The PDK used here is ASAP7 with modified .lib files: the timing, capacitance and power values were changed, while the .lef, .gds and wire RC files are unchanged. All results below are for the modified .lib, and differ from what the original PDK gives.

`config.mk`:
```
export PLATFORM = asap7
export DESIGN_NAME = reg_save_restore
export DESIGN_NICKNAME = d
export VERILOG_FILES = /design/src/rtl/reg_save_restore.sv
export SDC_FILE = /design/constraint.sdc
export NUM_CORES = 1
export LEC_CHECK = 0
export BUFFER_PORTS_ARGS = -buffer_cell BUFx3_ASAP7_75t_R
export CAP_MARGIN = 40
export CORE_ASPECT_RATIO = 0.6
export CORE_UTILIZATION = 32
export CORNER = TC
export DETAILED_ROUTE_END_ITERATION = 8
export SLEW_MARGIN = 20
export SYNTH_ARGS = -nofsm -noshare
export SYNTH_HDL_FRONTEND = slang
export SYNTH_SLANG_ARGS = --single-unit
export TC_NLDM_LIB_FILES = /design/modified/asap7sc7p5t_AO_RVT_TT_nldm_211120.lib /design/modified/asap7sc7p5t_INVBUF_RVT_TT_nldm_220122.lib /design/modified/asap7sc7p5t_OA_RVT_TT_nldm_211120.lib /design/modified/asap7sc7p5t_SIMPLE_RVT_TT_nldm_211120.lib /design/modified/asap7sc7p5t_SEQ_RVT_TT_nldm_220123.lib
export TNS_END_PERCENT = 10
```
`constraint.sdc`:
```
# times in ps, capacitances in fF
create_clock -name Clk -period 450 [get_ports Clk]
set_input_delay 0 -clock Clk [delete_from_list [all_inputs] [get_ports Clk]]
set_output_delay 0 -clock Clk [all_outputs]
set_load 10 [all_outputs]
```
`src/rtl/reg_save_restore.sv`:
```
// Context save/restore sequencer: spills the register file to data memory
// (SAVE) or fills it back (RESTORE), one register per cycle, at a fixed latency.
module reg_save_restore #(
  parameter int NREG = 8,
  parameter int DW   = 8,
  parameter int AW   = 8,
  localparam int RW  = $clog2(NREG)
) (
  input  logic            Clk,
  input  logic            Rst_n,
  input  logic            Start,
  input  logic            Op,
  input  logic [AW-1:0]   Base,
  input  logic [NREG-1:0] Mask,
  output logic            Busy,
  output logic            Done,
  output logic [RW-1:0]   Rf_Ra,
  input  logic [DW-1:0]   Rf_RdatA,
  output logic            Rf_Wen,
  output logic [RW-1:0]   Rf_Wd,
  output logic [DW-1:0]   Rf_Wdat,
  output logic [AW-1:0]   Mem_Addr,
  output logic            Mem_Wen,
  output logic [DW-1:0]   Mem_Wdat,
  input  logic [DW-1:0]   Mem_Rdat
);

  // Counter must reach NREG: RESTORE needs one extra cycle for the read latency.
  localparam int CW = $clog2(NREG + 1);

  typedef enum logic [1:0] {IDLE, SAVE, RESTORE, DONE} state_t;

  state_t          state, state_d;
  logic [CW-1:0]   idx;
  logic [AW-1:0]   base_q;
  logic [NREG-1:0] mask_q;
  logic            save_last, rest_last, rest_issue_last;

  assign save_last       = (idx == CW'(NREG - 1));
  assign rest_last       = (idx == CW'(NREG));
  assign rest_issue_last = (idx == CW'(NREG - 1));

  // NOTE: every always_comb output gets a default first so no path leaves it
  // unassigned; a missing default here would infer a latch.
  always_comb begin
    state_d  = state;
    Busy     = 1'b0;
    Done     = 1'b0;
    Mem_Wen  = 1'b0;
    Rf_Wen   = 1'b0;
    Mem_Wdat = Rf_RdatA;
    Rf_Wdat  = Mem_Rdat;
    case (state)
      IDLE: begin
        if (Start) state_d = Op ? RESTORE : SAVE;
      end
      SAVE: begin
        Busy    = 1'b1;
        Mem_Wen = mask_q[RW'(idx)];
        if (save_last) state_d = DONE;
      end
      RESTORE: begin
        Busy = 1'b1;
        // Write side trails the issue side by the memory's one-cycle read latency.
        if (idx != '0) Rf_Wen = mask_q[RW'(idx - CW'(1))];
        if (rest_last) state_d = DONE;
      end
      DONE: begin
        Done    = 1'b1;
        state_d = IDLE;
      end
      default: state_d = IDLE;
    endcase
  end

  // NOTE: sequential state uses non-blocking assignments so every register
  // samples pre-edge values; reset is synchronous, sampled on the clock edge.
  always_ff @(posedge Clk) begin
    if (!Rst_n) begin
      state    <= IDLE;
      idx      <= '0;
      base_q   <= '0;
      mask_q   <= '0;
      Rf_Ra    <= '0;
      Rf_Wd    <= '0;
      Mem_Addr <= '0;
    end else begin
      state <= state_d;
      case (state)
        IDLE: begin
          if (Start) begin
            base_q   <= Base;
            mask_q   <= Mask;
            idx      <= '0;
            Rf_Ra    <= '0;
            Mem_Addr <= Base;
          end
        end
        SAVE: begin
          if (!save_last) begin
            idx      <= idx + CW'(1);
            Rf_Ra    <= RW'(idx + CW'(1));
            Mem_Addr <= base_q + AW'(idx + CW'(1));
          end
        end
        RESTORE: begin
          if (!rest_last) begin
            idx   <= idx + CW'(1);
            Rf_Wd <= RW'(idx);
            if (!rest_issue_last) Mem_Addr <= base_q + AW'(idx + CW'(1));
          end
        end
        default: ;
      endcase
    end
  end

endmodule

```
`asap7_excerpts/config.mk`:
```
# Excerpt of asap7/config.mk
# The design's config.mk overrides what is set with ?=.
export DONT_USE_CELLS          = *x1p*_ASAP7* *xp*_ASAP7*
export DONT_USE_CELLS          += SDF* ICG*
export PLACE_DENSITY ?= 0.60
export MIN_ROUTING_LAYER       ?= M2
export MIN_CLK_ROUTING_LAYER   ?= M4
export MAX_ROUTING_LAYER       ?= M7
```
`asap7_excerpts/tech.lef`:
```
# Excerpt of asap7/lef/asap7_tech_1x_201209.lef
LAYER M1
  TYPE ROUTING ;
  DIRECTION VERTICAL ;
  PITCH 0.036 ;
  WIDTH 0.018 ;
END M1
LAYER M2
  TYPE ROUTING ;
  DIRECTION HORIZONTAL ;
  WIDTH 0.018 ;
  PITCH 0.045 0.036 ;
END M2
LAYER M3
  TYPE ROUTING ;
  DIRECTION VERTICAL ;
  PITCH 0.036 ;
  WIDTH 0.018 ;
END M3
LAYER M4
  TYPE ROUTING ;
  DIRECTION HORIZONTAL ;
  PITCH 0.048 ;
  WIDTH 0.024 ;
END M4
LAYER M5
  TYPE ROUTING ;
  DIRECTION VERTICAL ;
  PITCH 0.048 ;
  WIDTH 0.024 ;
END M5
LAYER M6
  TYPE ROUTING ;
  DIRECTION HORIZONTAL ;
  PITCH 0.064 ;
  WIDTH 0.032 ;
END M6
LAYER M7
  TYPE ROUTING ;
  DIRECTION VERTICAL ;
  PITCH 0.064 ;
  WIDTH 0.032 ;
  TYPE ROUTING ;
  DIRECTION VERTICAL ;
END M7
# Excerpt of asap7/lef/asap7sc7p5t_28_R_1x_220121a.lef
SITE asap7sc7p5t
  CLASS CORE ;
  SIZE 0.054 BY 0.270 ;
END asap7sc7p5t
```
`asap7_excerpts/setRC.tcl`:
```
# Excerpt of asap7/setRC.tcl
# kohm/um and fF/um, for estimates until the routed wires are extracted.
set_layer_rc -layer M2 -resistance 4.62311E-02 -capacitance 1.84542E-01
set_layer_rc -layer M3 -resistance 3.63251E-02 -capacitance 1.53955E-01
set_layer_rc -layer M4 -resistance 2.03083E-02 -capacitance 1.89434E-01
set_layer_rc -layer M5 -resistance 1.93005E-02 -capacitance 1.71593E-01
set_layer_rc -layer M6 -resistance 1.18619E-02 -capacitance 1.76146E-01
set_layer_rc -layer M7 -resistance 1.25311E-02 -capacitance 1.47030E-01
set_wire_rc -signal -resistance 3.23151E-02 -capacitance 1.73323E-01
set_wire_rc -clock -resistance 5.13971E-02 -capacitance 1.44549E-01
```
`asap7_excerpts/modified/cells.lib`:
```
/* modified .lib (not the original values) */
/* Excerpt of the modified library that the flow read. Cells: for some kinds of gate, the type with
   the most total area after synthesis (run 1). Some cells of the worst setup path after synthesis
   (run 1) are included. Some of that path's arcs have their delay table, with only the index points
   near the path's slews and loads. Where several tables fit an arc's edges, the slowest sets its
   delay; tables that set no delay on this path are left out. Further tables are examples, with
   their first few index points only. All files have the units and conditions of the first.
   Everything else is left out. */
/* /design/modified/asap7sc7p5t_AO_RVT_TT_nldm_211120.lib (modified) */
library (asap7sc7p5t_AO_RVT_TT_nldm_211120) {
  delay_model : table_lookup;
  capacitive_load_unit (1,ff);
  leakage_power_unit : "1pW";
  time_unit : "1ps";
  voltage_unit : "1V";
  nom_voltage : 0.7;
  lu_table_template (delay_template_7x7_x1) {
    variable_1 : input_net_transition;
    variable_2 : total_output_net_capacitance;
  }
  cell (AO21x1_ASAP7_75t_R) {
    area : 0.08748;
    leakage_power () {
      value : 65.5198;
    }
    pin (Y) {
      direction : output;
      function : "(A1 * A2) + (B)";
      timing () {
        related_pin : "A2";
        timing_sense : positive_unate;
        timing_type : combinational;
        cell_rise (delay_template_7x7_x1) {
          index_1 ("40, 80");
          index_2 ("0.72, 1.44");
          values ( \
            "35.0754, 39.7586", \
            "42.7949, 47.5459" \
          );
        }
      }
    }
    pin (A1) {
      direction : input;
      capacitance : 0.500422;
    }
    pin (A2) {
      direction : input;
      capacitance : 0.513018;
    }
    pin (B) {
      direction : input;
      capacitance : 0.513663;
    }
  }
}
/* /design/modified/asap7sc7p5t_INVBUF_RVT_TT_nldm_220122.lib (modified) */
library (asap7sc7p5t_INVBUF_RVT_TT_nldm_211120) {
  lu_table_template (delay_template_7x7_x1) {
    variable_1 : input_net_transition;
    variable_2 : total_output_net_capacitance;
  }
  power_lut_template (power_template_7x7_x1) {
    variable_1 : input_transition_time;
    variable_2 : total_output_net_capacitance;
  }
  cell (BUFx2_ASAP7_75t_R) {
    area : 0.0729;
    leakage_power () {
      value : 91.4054;
    }
    pin (Y) {
      direction : output;
      function : "A";
      internal_power () {
        related_pin : "A";
        rise_power (power_template_7x7_x1) {
          index_1 ("5, 10, 20");
          index_2 ("1.44, 2.88, 5.76");
          values ( \
            "0.173793, 0.182104, 0.189609", \
            "0.170148, 0.177769, 0.186268", \
            "0.162561, 0.167426, 0.172883" \
          );
        }
      }
    }
    pin (A) {
      direction : input;
      capacitance : 0.539622;
    }
  }
  cell (BUFx3_ASAP7_75t_R) {
    area : 0.08748;
    pin (Y) {
      direction : output;
      function : "A";
      timing () {
        related_pin : "A";
        timing_sense : positive_unate;
        timing_type : combinational;
        cell_rise (delay_template_7x7_x1) {
          index_1 ("20, 40");
          index_2 ("1.44, 2.88");
          values ( \
            "24.6832, 27.5524", \
            "31.0088, 33.9635" \
          );
        }
      }
    }
    pin (A) {
      direction : input;
      capacitance : 0.635886;
    }
  }
  cell (INVx1_ASAP7_75t_R) {
    area : 0.04374;
    leakage_power () {
      value : 25.0678;
    }
    pin (Y) {
      direction : output;
      function : "!A";
    }
    pin (A) {
      direction : input;
      capacitance : 0.440149;
    }
  }
  cell (INVx2_ASAP7_75t_R) {
    area : 0.05832;
    pin (Y) {
      direction : output;
      function : "!A";
      timing () {
        related_pin : "A";
        timing_sense : negative_unate;
        timing_type : combinational;
        cell_fall (delay_template_7x7_x1) {
          index_1 ("20, 40");
          index_2 ("2.88, 5.76, 11.52, 23.04");
          values ( \
            "15.3133, 21.3659, 32.3663, 54.4478", \
            "20.3841, 28.5932, 41.0205, 63.003" \
          );
        }
      }
    }
    pin (A) {
      direction : input;
      capacitance : 0.846895;
    }
  }
}
/* /design/modified/asap7sc7p5t_OA_RVT_TT_nldm_211120.lib (modified) */
library (asap7sc7p5t_OA_RVT_TT_nldm_211120) {
  lu_table_template (delay_template_7x7_x1) {
    variable_1 : input_net_transition;
    variable_2 : total_output_net_capacitance;
  }
  power_lut_template (power_template_7x7_x1) {
    variable_1 : input_transition_time;
    variable_2 : total_output_net_capacitance;
  }
  cell (OA211x2_ASAP7_75t_R) {
    area : 0.11664;
    leakage_power () {
      value : 79.223;
    }
    pin (Y) {
      direction : output;
      function : "(A1 * B * C) + (A2 * B * C)";
      timing () {
        related_pin : "A1";
        timing_sense : positive_unate;
        timing_type : combinational;
        cell_rise (delay_template_7x7_x1) {
          index_1 ("5, 10, 20");
          index_2 ("1.44, 2.88, 5.76");
          values ( \
            "32.301, 37.4416, 46.0242", \
            "34.0311, 39.178, 47.7505", \
            "37.8313, 42.9597, 51.5069" \
          );
        }
      }
      internal_power () {
        related_pin : "C";
        when : "(!A1 * A2 * B)";
        rise_power (power_template_7x7_x1) {
          index_1 ("5, 10");
          index_2 ("1.44, 2.88");
          values ( \
            "0.122242, 0.126257", \
            "0.120962, 0.125068" \
          );
        }
      }
    }
    pin (A1) {
      direction : input;
      capacitance : 0.395355;
    }
    pin (A2) {
      direction : input;
      capacitance : 0.418695;
    }
    pin (B) {
      direction : input;
      capacitance : 0.318988;
    }
    pin (C) {
      direction : input;
      capacitance : 0.327608;
    }
  }
}
/* /design/modified/asap7sc7p5t_SIMPLE_RVT_TT_nldm_211120.lib (modified) */
library (asap7sc7p5t_SIMPLE_RVT_TT_nldm_211120) {
  lu_table_template (delay_template_7x7_x1) {
    variable_1 : input_net_transition;
    variable_2 : total_output_net_capacitance;
  }
  cell (AND2x2_ASAP7_75t_R) {
    area : 0.08748;
    leakage_power () {
      value : 127.318;
    }
    pin (Y) {
      direction : output;
      function : "(A * B)";
      timing () {
        related_pin : "A";
        timing_sense : positive_unate;
        timing_type : combinational;
        cell_rise (delay_template_7x7_x1) {
          index_1 ("5, 10");
          index_2 ("1.44, 2.88, 5.76");
          values ( \
            "25.1156, 29.7469, 37.7934", \
            "26.6812, 31.2986, 39.376" \
          );
        }
      }
    }
    pin (A) {
      direction : input;
      capacitance : 0.454326;
    }
    pin (B) {
      direction : input;
      capacitance : 0.494743;
    }
  }
  cell (FAx1_ASAP7_75t_R) {
    area : 0.20412;
    leakage_power () {
      value : 123.07;
    }
    pin (CON) {
      direction : output;
      function : "(!A * !B) + (!A * !CI) + (!B * !CI)";
      timing () {
        related_pin : "A";
        timing_sense : negative_unate;
        timing_type : combinational;
        when : "(B * !CI)";
        cell_rise (delay_template_7x7_x1) {
          index_1 ("10, 20, 40");
          index_2 ("1.44, 2.88");
          values ( \
            "28.6777, 40.7931", \
            "31.7686, 43.9323", \
            "37.5478, 49.7761" \
          );
        }
      }
    }
    pin (SN) {
      direction : output;
      function : "(A * B * !CI) + (A * !B * CI) + (!A * B * CI) + (!A * !B * !CI)";
    }
    pin (A) {
      direction : input;
      capacitance : 1.80869;
    }
    pin (B) {
      direction : input;
      capacitance : 1.97674;
    }
    pin (CI) {
      direction : input;
      capacitance : 1.47952;
    }
  }
  cell (NAND2x1_ASAP7_75t_R) {
    area : 0.08748;
    leakage_power () {
      value : 73.9008;
    }
    pin (Y) {
      direction : output;
      function : "(!A) + (!B)";
      timing () {
        related_pin : "B";
        timing_sense : negative_unate;
        timing_type : combinational;
        cell_rise (delay_template_7x7_x1) {
          index_1 ("10, 20");
          index_2 ("0.72, 1.44, 2.88");
          values ( \
            "9.75552, 12.6419, 18.2806", \
            "12.7761, 16.1087, 21.7454" \
          );
        }
      }
    }
    pin (A) {
      direction : input;
      capacitance : 1.02979;
    }
    pin (B) {
      direction : input;
      capacitance : 1.02994;
    }
  }
  cell (NOR2x1_ASAP7_75t_R) {
    area : 0.08748;
    leakage_power () {
      value : 43.4933;
    }
    pin (Y) {
      direction : output;
      function : "(!A * !B)";
      timing () {
        related_pin : "A";
        timing_sense : negative_unate;
        timing_type : combinational;
        cell_rise (delay_template_7x7_x1) {
          index_1 ("5, 10");
          index_2 ("0.72, 1.44");
          values ( \
            "8.64141, 11.2537", \
            "10.0414, 12.6743" \
          );
        }
      }
    }
    pin (A) {
      direction : input;
      capacitance : 1.00136;
    }
    pin (B) {
      direction : input;
      capacitance : 1.01718;
    }
  }
  cell (OR3x1_ASAP7_75t_R) {
    area : 0.08748;
    leakage_power () {
      value : 74.0899;
    }
    pin (Y) {
      direction : output;
      function : "(A) + (B) + (C)";
      timing () {
        related_pin : "A";
        timing_sense : positive_unate;
        timing_type : combinational;
        cell_rise (delay_template_7x7_x1) {
          index_1 ("5, 10, 20");
          index_2 ("0.72, 1.44, 2.88");
          values ( \
            "14.103, 17.3469, 23.5115", \
            "15.8792, 19.117, 25.2914", \
            "18.9267, 22.1723, 28.3535" \
          );
        }
      }
    }
    pin (A) {
      direction : input;
      capacitance : 0.561934;
    }
    pin (B) {
      direction : input;
      capacitance : 0.525409;
    }
    pin (C) {
      direction : input;
      capacitance : 0.525681;
    }
  }
  cell (XNOR2x2_ASAP7_75t_R) {
    area : 0.16038;
    leakage_power () {
      value : 231.806;
    }
    pin (Y) {
      direction : output;
      function : "(A * B) + (!A * !B)";
      timing () {
        related_pin : "B";
        timing_sense : positive_unate;
        timing_type : combinational;
        when : "A";
        cell_fall (delay_template_7x7_x1) {
          index_1 ("80, 160, 320");
          index_2 ("1.44, 2.88");
          values ( \
            "41.2131, 44.9949", \
            "51.4001, 55.4892", \
            "65.8779, 70.4306" \
          );
        }
      }
    }
    pin (A) {
      direction : input;
      capacitance : 0.87539;
    }
    pin (B) {
      direction : input;
      capacitance : 0.846313;
    }
  }
}
/* /design/modified/asap7sc7p5t_SEQ_RVT_TT_nldm_220123.lib (modified) */
library (asap7sc7p5t_SEQ_RVT_TT_nldm_220123) {
  lu_table_template (delay_template_7x7) {
    variable_1 : input_net_transition;
    variable_2 : total_output_net_capacitance;
  }
  power_lut_template (passive_power_template_7x1) {
    variable_1 : input_transition_time;
  }
  cell (DFFHQNx1_ASAP7_75t_R) {
    area : 0.2916;
    leakage_power () {
      value : 206.763;
    }
    pin (QN) {
      direction : output;
      function : "IQN";
      timing () {
        related_pin : "CLK";
        timing_sense : non_unate;
        timing_type : rising_edge;
        cell_rise (delay_template_7x7) {
          index_1 ("5, 10, 20");
          index_2 ("1.44, 2.88, 5.76");
          values ( \
            "52.2761, 60.2918, 73.7325", \
            "54.0246, 62.0421, 75.4809", \
            "57.3169, 65.3335, 78.7734" \
          );
        }
      }
    }
    pin (CLK) {
      direction : input;
      capacitance : 0.365547;
      internal_power () {
        when : "(!D * !QN)";
        fall_power (passive_power_template_7x1) {
          index_1 ("5, 10, 20");
          values ( \
            "0.602529, 0.598925, 0.592731" \
          );
        }
      }
    }
    pin (D) {
      direction : input;
      capacitance : 0.430293;
    }
    ff (IQN,IQNN) {
      clocked_on : "CLK";
      next_state : "!D";
    }
  }
}
```
(results with the modified .lib)
======== After elaboration in Yosys (flattened, before gate mapping) ========
Cells that the tools add are included.
storage, ports and cells
  register bits ........................... 36
  logic and storage cells ................. 60
cells by class
  $add $sub $neg .......................... 4
  order comparisons ....................... 2
  equality and inequality tests ........... 10
  multiplexer cells ....................... 25
  bitwise gates (word level) .............. 1
  reductions and logical operators ........ 11
operator list
  operator               count
  $mux W8                3
  $pmux W8 S3            1
  $mux W4                3
  $pmux W4 S3            1
  $ne A2 B2 Y1 const B   5
  $reduce_and A3 Y1      3
  $add A8 B5 Y8          1
  $lt A3 B4 Y1 const B   2
  $mux W2                4
  $pmux W2 S4            1
  $mux W1                7
  $bmux W1 S3            2
  $mux W3                2
  $pmux W3 S2            1
  $add A4 B1 Y5 const B  1
  $add A4 B1 Y4 const B  1
  $eq A2 B2 Y1 const B   2
  $eq A4 B3 Y1 const B   1
  $eq A4 B4 Y1 const B   1
  $reduce_and A2 Y1      2
  $reduce_and A4 Y1      1
  $reduce_bool A4 Y1     1
  $reduce_bool A3 Y1     1
  $sub A3 B1 Y3 const B  1
  5 further kinds        5

======== Longest topological paths before layout ========
Gate-level depths: netlist (run 1).
  word-level depth ........................ 5
  gate-level depth with buffers ........... 9

======== Worst setup path before layout (run 1) ========
No wires, ideal clock.
  kind .................................... reg-to-reg
  start point ............................. reg idx[1]
  end point ............................... reg Mem_Addr[5]
  library setup time ...................... 15.9 ps
  arrival time ............................ 381.0 ps
  required time ........................... 434.1 ps
  path slack .............................. 53.1 ps
  stages on the path, launching flop included .. 10
  buffers on the path ..................... 2
  cell sequence ........................... DFFHQNx1 -> BUFx2 -> INVx2 -> FAx1 -> AO21x1 -> AOI221x1 -> XNOR2x2 -> NAND2x1 -> AO32x1 -> BUFx3
on the way
  cells in the longest elaborated chain, start to end .. 5
ends and longest elaborated chain
  element                   line      text
  start: declaration        34        logic [CW-1:0] idx;
  start signal: assignment  101       idx <= idx + CW'(1);
  start signal: assignment  108       idx <= idx + CW'(1);
  $add A4 B1 Y5             103, 110
  $add A8 B5 Y8             103, 110
  $mux W8                   100, 110
  $mux W8                   107       if (!rest_last) begin
  $pmux W8 S3               89        case (state)
  end signal: assignment    96        Mem_Addr <= Base;
  end signal: assignment    103       Mem_Addr <= base_q + AW'(idx + CW'(1));
  end signal: assignment    110       if (!rest_issue_last) Mem_Addr <= base_q + AW'(idx + CW'(1));
  end: declaration          22        output logic [AW-1:0] Mem_Addr,
Parallel ways exist; a longest one is shown, timed or not. The select of a mux whose other input is x is not followed.
A chain may end at the register's enable or synchronous reset.

======== Final worst setup path (run 1) ========
  start point ............................. reg idx[0]
  end point ............................... out Mem_Wen
on the way
  cells in the longest elaborated chain, start to end .. 3
ends and longest elaborated chain
  element                        line  text
  $bmux W1 S3                    59    Mem_Wen = mask_q[RW'(idx)];
  $mux W1 (not written as such)  59
  $mux W1                        53    case (state)
  end: declaration               23    output logic Mem_Wen,
No other way between the ends. The select of a mux whose other input is x is not followed.

======== The excerpt's cells in the synthesized netlist (run 1) ========
instances and area
  cell type                      count  area (µm²)
  DFFHQNx1                       36     10.498
  OA211x2                        34     3.966
  BUFx2                          50     3.645
  NAND2x1                        20     1.750
  AO21x1                         17     1.487
  INVx1                          26     1.137
  XNOR2x2                        7      1.123
  AND2x2                         11     0.962
  NOR2x1                         10     0.875
  OR3x1                          9      0.787
  BUFx3                          4      0.350
  FAx1                           1      0.204
  INVx2                          3      0.175
  types not in the excerpt (21)  61     7.275
  all cells                      289    34.234

======== Cell delays on the worst setup path before layout (run 1) ========
No wires, ideal clock.
start of the path
  kind .................................... reg-to-reg
  clock arrival at the launching flip-flop .. 0.0 ps
arc by arc
  cell type  arc        edge in and out  slew at the input (ps)  fanout  load (fF)  arc delay (ps)  arrival at the output (ps)
  DFFHQNx1   CLK -> QN  rise -> rise     0.0                     4       2.50       56.4            56.4
  BUFx2      A -> Y     rise -> rise     34.2                    10      6.11       43.8            100.2
  INVx2      A -> Y     rise -> fall     37.2                    8       6.01       28.1            128.4
  FAx1       A -> CON   fall -> rise     32.5                    4       2.71       46.2            174.6
  AO21x1     A2 -> Y    rise -> rise     72.2                    1       0.78       41.7            216.3
  AOI221x1   B1 -> Y    rise -> fall     18.2                    6       4.52       54.5            270.8
  XNOR2x2    B -> Y     fall -> fall     102.0                   1       1.03       42.9            313.7
  NAND2x1    B -> Y     fall -> rise     12.5                    1       0.40       9.2             322.8
  AO32x1     B1 -> Y    rise -> rise     15.0                    1       0.64       35.4            358.3
  BUFx3      A -> Y     rise -> rise     20.2                    1       0.43       22.7            381.0
at the end point
  arrival time ............................ 381.0 ps
  required time ........................... 434.1 ps
  path slack .............................. 53.1 ps

(results with the modified .lib)
==> results.cfg, run 1 <==
[final_layout]
fillers = 507
final_nets = 343
instances_no_fill = 365
syn2layout_area_growth_pct = 9.41
antenna_cells = 0
postLayoutCoreUtil = 0.360
drive_gt1_frac = 0.511

[yosys]
synth_most_common_cell = BUFx2
synthFlopType = DFFHQNx1
synth_top_area_share = 0.307
seq_area_frac_synth = 0.307
synth_commonest_cells = 50 x BUFx2, 36 x DFFHQNx1, 34 x OA211x2
synth_fa_ha_area_frac = 0.00980
ys_warn_count = 1
netlist_instances = 289
synth_area_leaders = DFFHQNx1 31%, OA211x2 12%, BUFx2 11%
synth_compound_area_frac = 0.271
ys_seq_elements = 36
synth_simple_gate_area_frac = 0.190
synth_xor_area_frac = 0.0375
yosys.area.top_type = DFFHQNx1
synth_comb_area_leader = compound AO/OA/AOI/OAI gates
syn_nets = 326
synth_area_um2 = 34.2
async_reset_ff_frac = 0
avgSynthCellArea_um2 = 0.118
synth.distinct_cells = 34

[floorplan]
ios = 70
core_area_um2 = 104
start_util = 0.329
die_height_um = 10.0
rows = 29
die_w_um = 15.4
die_area_um2 = 154

[routing]
num_vias = 2436
wl_m4_um = 79
drc = 0
wirelength_um = 689
wl_per_cell_um = 1.89
drt-pass1-iter-count = 2
drt_iter0_markers = 54
drt.antenna.violating_nets = 0
wl_m2_um = 323
m3_length_um = 260
via_per_inst = 6.67

[timing]
setup_tns_ps = 0
hold_viol_final = 0
setup-violations-final = 0
final_max_slew_viol_count = 0
tightest_slew_ps = 126
max-slew-margin-rel = 0.605
finalCriticalPeriod_ps = 391
max_freq_mhz = 2560
finalCritPeriodShare = 0.869
rsz0062_at_grt = false
hold_ws_ps = 0.204
fin_worst_skew_ps = 3.33

[run]
cap_violations = 0

[global_routing]
grt_pass1_vias = 2198
grt_max_degree = 40
grt_pass1_wl_um = 1070
globalRouteTotalUtil = 0.0569
grt_overflow = 0

[clocking]
cts_tree = done
cts_buffers = 5
clkSlewWorstSetupHoldPaths_ps = 24
post-cts-setup-buffers = 0
clockBufferDepth = 2
hold_buffers = 30
htreeDepth = 2
cts_sinks = 36
cts_repair_resize_count = 0
insertion_delay_ps = 67
cts_root_buf = BUFx4

[place]
hpwl_um = 502
portBuffers = 37
gp_congestion = 0.511
dp_cells = 327

[setup_path]
cp_num_cells = 6
cp-end-kind = output pin
crit_required_ps = 450
crit_slowest_cell = OA211x2
start_kind = flop
cpPeakStageDelay_ps = 65
cp.buffers_inverters = 3
critPathKind = flop to output pin
r2r_cells = 6
crit_chain = BUFx3 > INVx1 > OA211x2 > AO21x1 > OA211x2 > BUFx3
worstPathMaxFanout = 15
path_delay_family = compound AO/OA/AOI/OAI gates
arrival_ps = 391

[worst_hold_path]
hold_depth = 0
min_path_type = input port to output pin

[power_and_ir_drop]
vdd_ir_drop_max_mv = 1.41
p_leak_nw = 23.8
p_per_area_mw_per_mm2 = 6940

[status]
status = complete, no violations
[power by group]
| group | switching [mW] | internal, mW |
|---|---|---|
| logic | 0.0513 | 0.0351 |
| clock network | 0.0271 | 0.0257 |
| registers | 0.00716 | 0.114 |
[logic make-up after synthesis]
logic type                 count (synthesis)
buffers and inverters                     90
AOI/OAI and AO/OA                         81
and+or+nand+nor                           72
DFF                                       36
xor gates and xnor gates                   8
adders and majority gates                  2
[layout make-up]
class                   count  area [um2]  area share
clock buffers               6       0.627      0.0167
clock inverters             2      0.0875     0.00234
inverters                  30        1.46      0.0389
multi-input cells         163        17.4       0.465
flip-flops and latches     36        10.5       0.280
well taps                  58        1.69      0.0452
repair buffers             70        5.69       0.152
[metal layers]
layer / GRT usage / vias to the layer above / part of all wire
M6: 0.00257 / 0 / 0.0015
M5: 0.0171 / 10 / 0.033
M2: 0.149 / 1273 / 0.47
M1: - / 976 / -
M3: 0.0868 / 133 / 0.38
M4: 0.0263 / 44 / 0.11
M7: 0 / - / 0
[worst paths after layout]
check                           start                        to  slack [ps]
max               idx[0]$_SDFFE_PN0P_                   Mem_Wen          59
min                       Rf_RdatA[2]               Mem_Wdat[2]         0.2
max reg2reg     state[0]$_SDFFE_PN0P_  Mem_Addr[2]$_SDFFE_PN0P_          99
min reg2reg  Mem_Addr[7]$_SDFFE_PN0P_  Mem_Addr[7]$_SDFFE_PN0P_          70
[through the flow]
stage          total power, mW  cell area (um2)  setup WS, ps
3_3_place_gp             0.207             34.6           102
3_5_place_dp             0.207             34.6          99.0
5_1_grt                  0.269             37.5          47.0
6_report                 0.260             37.5          59.1
4_1_cts                  0.262             37.5          60.5
2_1_floorplan            0.211             34.2          53.1
[sequential cells by signal (all words and copies together) (netlist names)]
name / count
Mem_Addr: 8
Rf_Ra: 3
Rf_Wd: 3
base_q: 8
idx: 4
mask_q: 8
state: 2
[cell usage in the layout, fill, tap and decap left out, types with 2 or more instances in the layout]
cell type  instances
NAND2x1           20
AND2x2            11
OA21x2             8
OR2x4              2
NOR2x1            10
BUFx2             30
OR3x1              9
AOI21x1            4
BUFx3             40
AO33x2             2
BUFx4              5
AO21x1            17
OR2x2              5
OAI21x1            4
XNOR2x2            7
AND3x1            10
INVx2              3
AND4x2             2
AOI221x1           3
AO32x1             4
DFFHQNx1          36
INVx1             28
OA211x2           34
AO221x1            2
Power figures use the tool's default switching activity.
==> inputs of run 2 (changes only) <==
--- a/config.mk
+++ b/config.mk
@@ -5,11 +5,13 @@
 export SDC_FILE = /design/constraint.sdc
 export NUM_CORES = 1
 export LEC_CHECK = 0
+export ABC_AREA = 1
 export BUFFER_PORTS_ARGS = -buffer_cell BUFx3_ASAP7_75t_R
 export CAP_MARGIN = 40
 export CORE_ASPECT_RATIO = 0.6
 export CORE_UTILIZATION = 32
 export CORNER = TC
+export CTS_CLUSTER_SIZE = 24
 export DETAILED_ROUTE_END_ITERATION = 8
 export SLEW_MARGIN = 20
 export SYNTH_ARGS = -nofsm -noshare
==> constraint.sdc (replaced) <==
# times in ps, capacitances in fF
create_clock -name Clk -period 450 [get_ports Clk]
set_input_delay 0 -clock Clk [delete_from_list [all_inputs] [get_ports Clk]]
set_output_delay 0 -clock Clk [all_outputs]
set_load 5 [all_outputs]
(results with the modified .lib)
==> run 2 against run 1 <==
Against the previous run: global-route usage is 0.20 points lower; clock power is 3% higher; hold slack worse by 0.10 ps; clock-buffer cell count is 1 lower; via count is 1.8% higher; largest cell class unchanged; largest power group is now combinational logic.
==> results.cfg, run 2 <==
[setup_path]
cp-end-kind = output pin
path_delay_family = buffers and inverters
crit_required_ps = 450
r2r_cells = 8
reg2reg_slack_ps = 105
worstPathMaxFanout = 7
reg2reg_to = Mem_Addr[4]$_SDFFE_PN0P_
r2r_start = idx[1]$_SDFFE_PN0P_
arrival_ps = 372
crit_slowest_cell = DFFHQNx1
cp.buffers_inverters = 2
critPathKind = flop to output pin
crit_chain = INVx1 > NAND2x1 > OAI22x1 > NOR2x1 > OR3x1 > AOI21x1 > BUFx3
start_kind = flop
cpPeakStageDelay_ps = 90

[place]
gp_congestion = 0.527
portBuffers = 37
dp_cells = 351
hpwl_um = 498
dpl_cell_area_um2 = 36.6

[worst_hold_path]
hp-start = Rf_RdatA[0]
min_path_type = input port to output pin
min_to = Mem_Wdat[0]
hold_depth = 0

[routing]
wirelength_um = 672
drt-pass1-iter-count = 3
drc = 0
wl_per_cell_um = 1.69
via_per_inst = 6.23
drt_iter0_markers = 16
num_vias = 2480
drt.antenna.violating_nets = 0

[clocking]
cts_sinks = 36
clkSlewWorstSetupHoldPaths_ps = 27
cts_root_buf = BUFx4
cts_tree = done
cts_buffers = 5
insertion_delay_ps = 69
htreeDepth = 2
clockBufferDepth = 2
post-cts-setup-buffers = 0

[run]
cap_violations = 0

[yosys]
synth_comb_area_leader = simple AND/OR/NAND/NOR gates
netlist_instances = 291
seq_area_frac_synth = 0.303
syn_nets = 328
synth_xor_area_frac = 0.0231
avgSynthCellArea_um2 = 0.119
yosys.area.top_type = DFFHQNx1
synth_area_leaders = DFFHQNx1 30%, NOR2x1 10%, OA21x2 9.1%
ys_warn_count = 1
synth_most_common_cell = NOR2x1
synth_compound_area_frac = 0.241
synth.distinct_cells = 34
synth_area_um2 = 34.7
async_reset_ff_frac = 0
synth_top_area_share = 0.303
synth_commonest_cells = 41 x NOR2x1, 36 x DFFHQNx1, 34 x INVx1
synth_fa_ha_area_frac = 0.00589
ys_seq_elements = 36
synth_simple_gate_area_frac = 0.282
synthFlopType = DFFHQNx1

[power_and_ir_drop]
p_per_area_mw_per_mm2 = 13700
finalPower_mw = 0.552
p_leak_nw = 24.0
vdd_ir_drop_max_mv = 2.98

[floorplan]
ios = 70
start_util = 0.331
die_area_um2 = 155
die_height_um = 10.1
rows = 29
core_area_um2 = 105
die_w_um = 15.4

[final_layout]
layout_common_cells = 41 x NOR2x1, 39 x BUFx2, 38 x BUFx3
final_common_cell = NOR2x1
instances_no_fill = 398
drive_gt1_frac = 0.462
final_nets = 376
syn2layout_area_growth_pct = 16.1
antenna_cells = 0
final_area_um2 = 40.2
top_regs = Mem_Addr x8, base_q x8, mask_q x8
postLayoutCoreUtil = 0.384

[global_routing]
globalRouteTotalUtil = 0.0548
grt_pass1_wl_um = 1080
grt_pass1_vias = 2227
grt_max_degree = 28
grt_overflow = 0

[timing]
max_freq_mhz = 2690
max-slew-margin-rel = 0.641
setup_tns_ps = 0
final_max_slew_viol_count = 0
fin_worst_skew_ps = 3.75
finalCriticalPeriod_ps = 372
rsz0062_at_grt = false
hold_viol_final = 0
finalCritPeriodShare = 0.826
setup-violations-final = 0
tightest_slew_ps = 115

[status]
status = complete, no violations
## run 2: repair_timing
item,in CTS,in global routing
hold endpoints to repair,30,1
hold buffers,38,1
gates resized for setup,0,0
## run 2: logic make-up (layout without fill, tap and decap cells)
| family | Yosys count | after routing |
|---|---|---|
| AND/OR/NAND/NOR | 98 | 98 |
| buffers and inverters | 76 | 125 |
| AO/OA/AOI/OAI | 75 | 75 |
| flip-flops | 36 | 36 |
| XOR/XNOR | 5 | 5 |
| adder cells (fa/ha/maj) | 1 | 1 |
## run 2: how the worst max path moves through the flow
stage,startpoint,end,slack [ps],cells after the start
2_1_floorplan,idx[0]$_SDFFE_PN0P_,Mem_Addr[4]$_SDFFE_PN0P_,125,11
3_3_place_gp,idx[1]$_SDFFE_PN0P_,Mem_Addr[4]$_SDFFE_PN0P_,116,8
3_5_place_dp,idx[1]$_SDFFE_PN0P_,Mem_Addr[4]$_SDFFE_PN0P_,104,8
4_1_cts,idx[1]$_SDFFE_PN0P_,Rf_Wen,75,7
5_1_grt,idx[1]$_SDFFE_PN0P_,Rf_Wen,60,7
6_report,idx[1]$_SDFFE_PN0P_,Rf_Wen,78,7
## run 2: layer usage
layer  vias to the layer above  GRT usage  wire [um]
M3                         102     0.0783        240
M2                        1324      0.148        352
M4                          46     0.0251         54
M6                           0    0.00162          0
M7                           -          0          0
M1                        1000          -          -
M5                           8     0.0182         24
## run 2: metrics by stage
step | hold slack [ps] | setup WS, ps
final | 0.102 | 78.2
after detailed placement | 0.103 | 104
after global placement | 0.103 | 116
after CTS | 0.103 | 75.0
after global routing | 0.115 | 59.9
after floorplan | 15.2 | 125
## run 2: area by class of cell
| type | count | area (um2) |
|---|---|---|
| well taps | 58 | 1.69 |
| flip-flops and latches | 36 | 10.5 |
| clock inverters | 3 | 0.262 |
| fillers | 545 | 64.6 |
| clock buffers | 5 | 0.510 |
| repair buffers | 77 | 6.17 |
| multi-input cells | 179 | 19.1 |
| inverters | 40 | 1.95 |
## run 2: where the power goes
part           internal (mW)  leakage [nW]  switching [mW]  total [mW]
sequential             0.161          7.29          0.0290       0.190
clock                 0.0231         0.550          0.0311      0.0542
combinational          0.112          16.1           0.196       0.307
total                  0.296          24.0           0.256       0.552
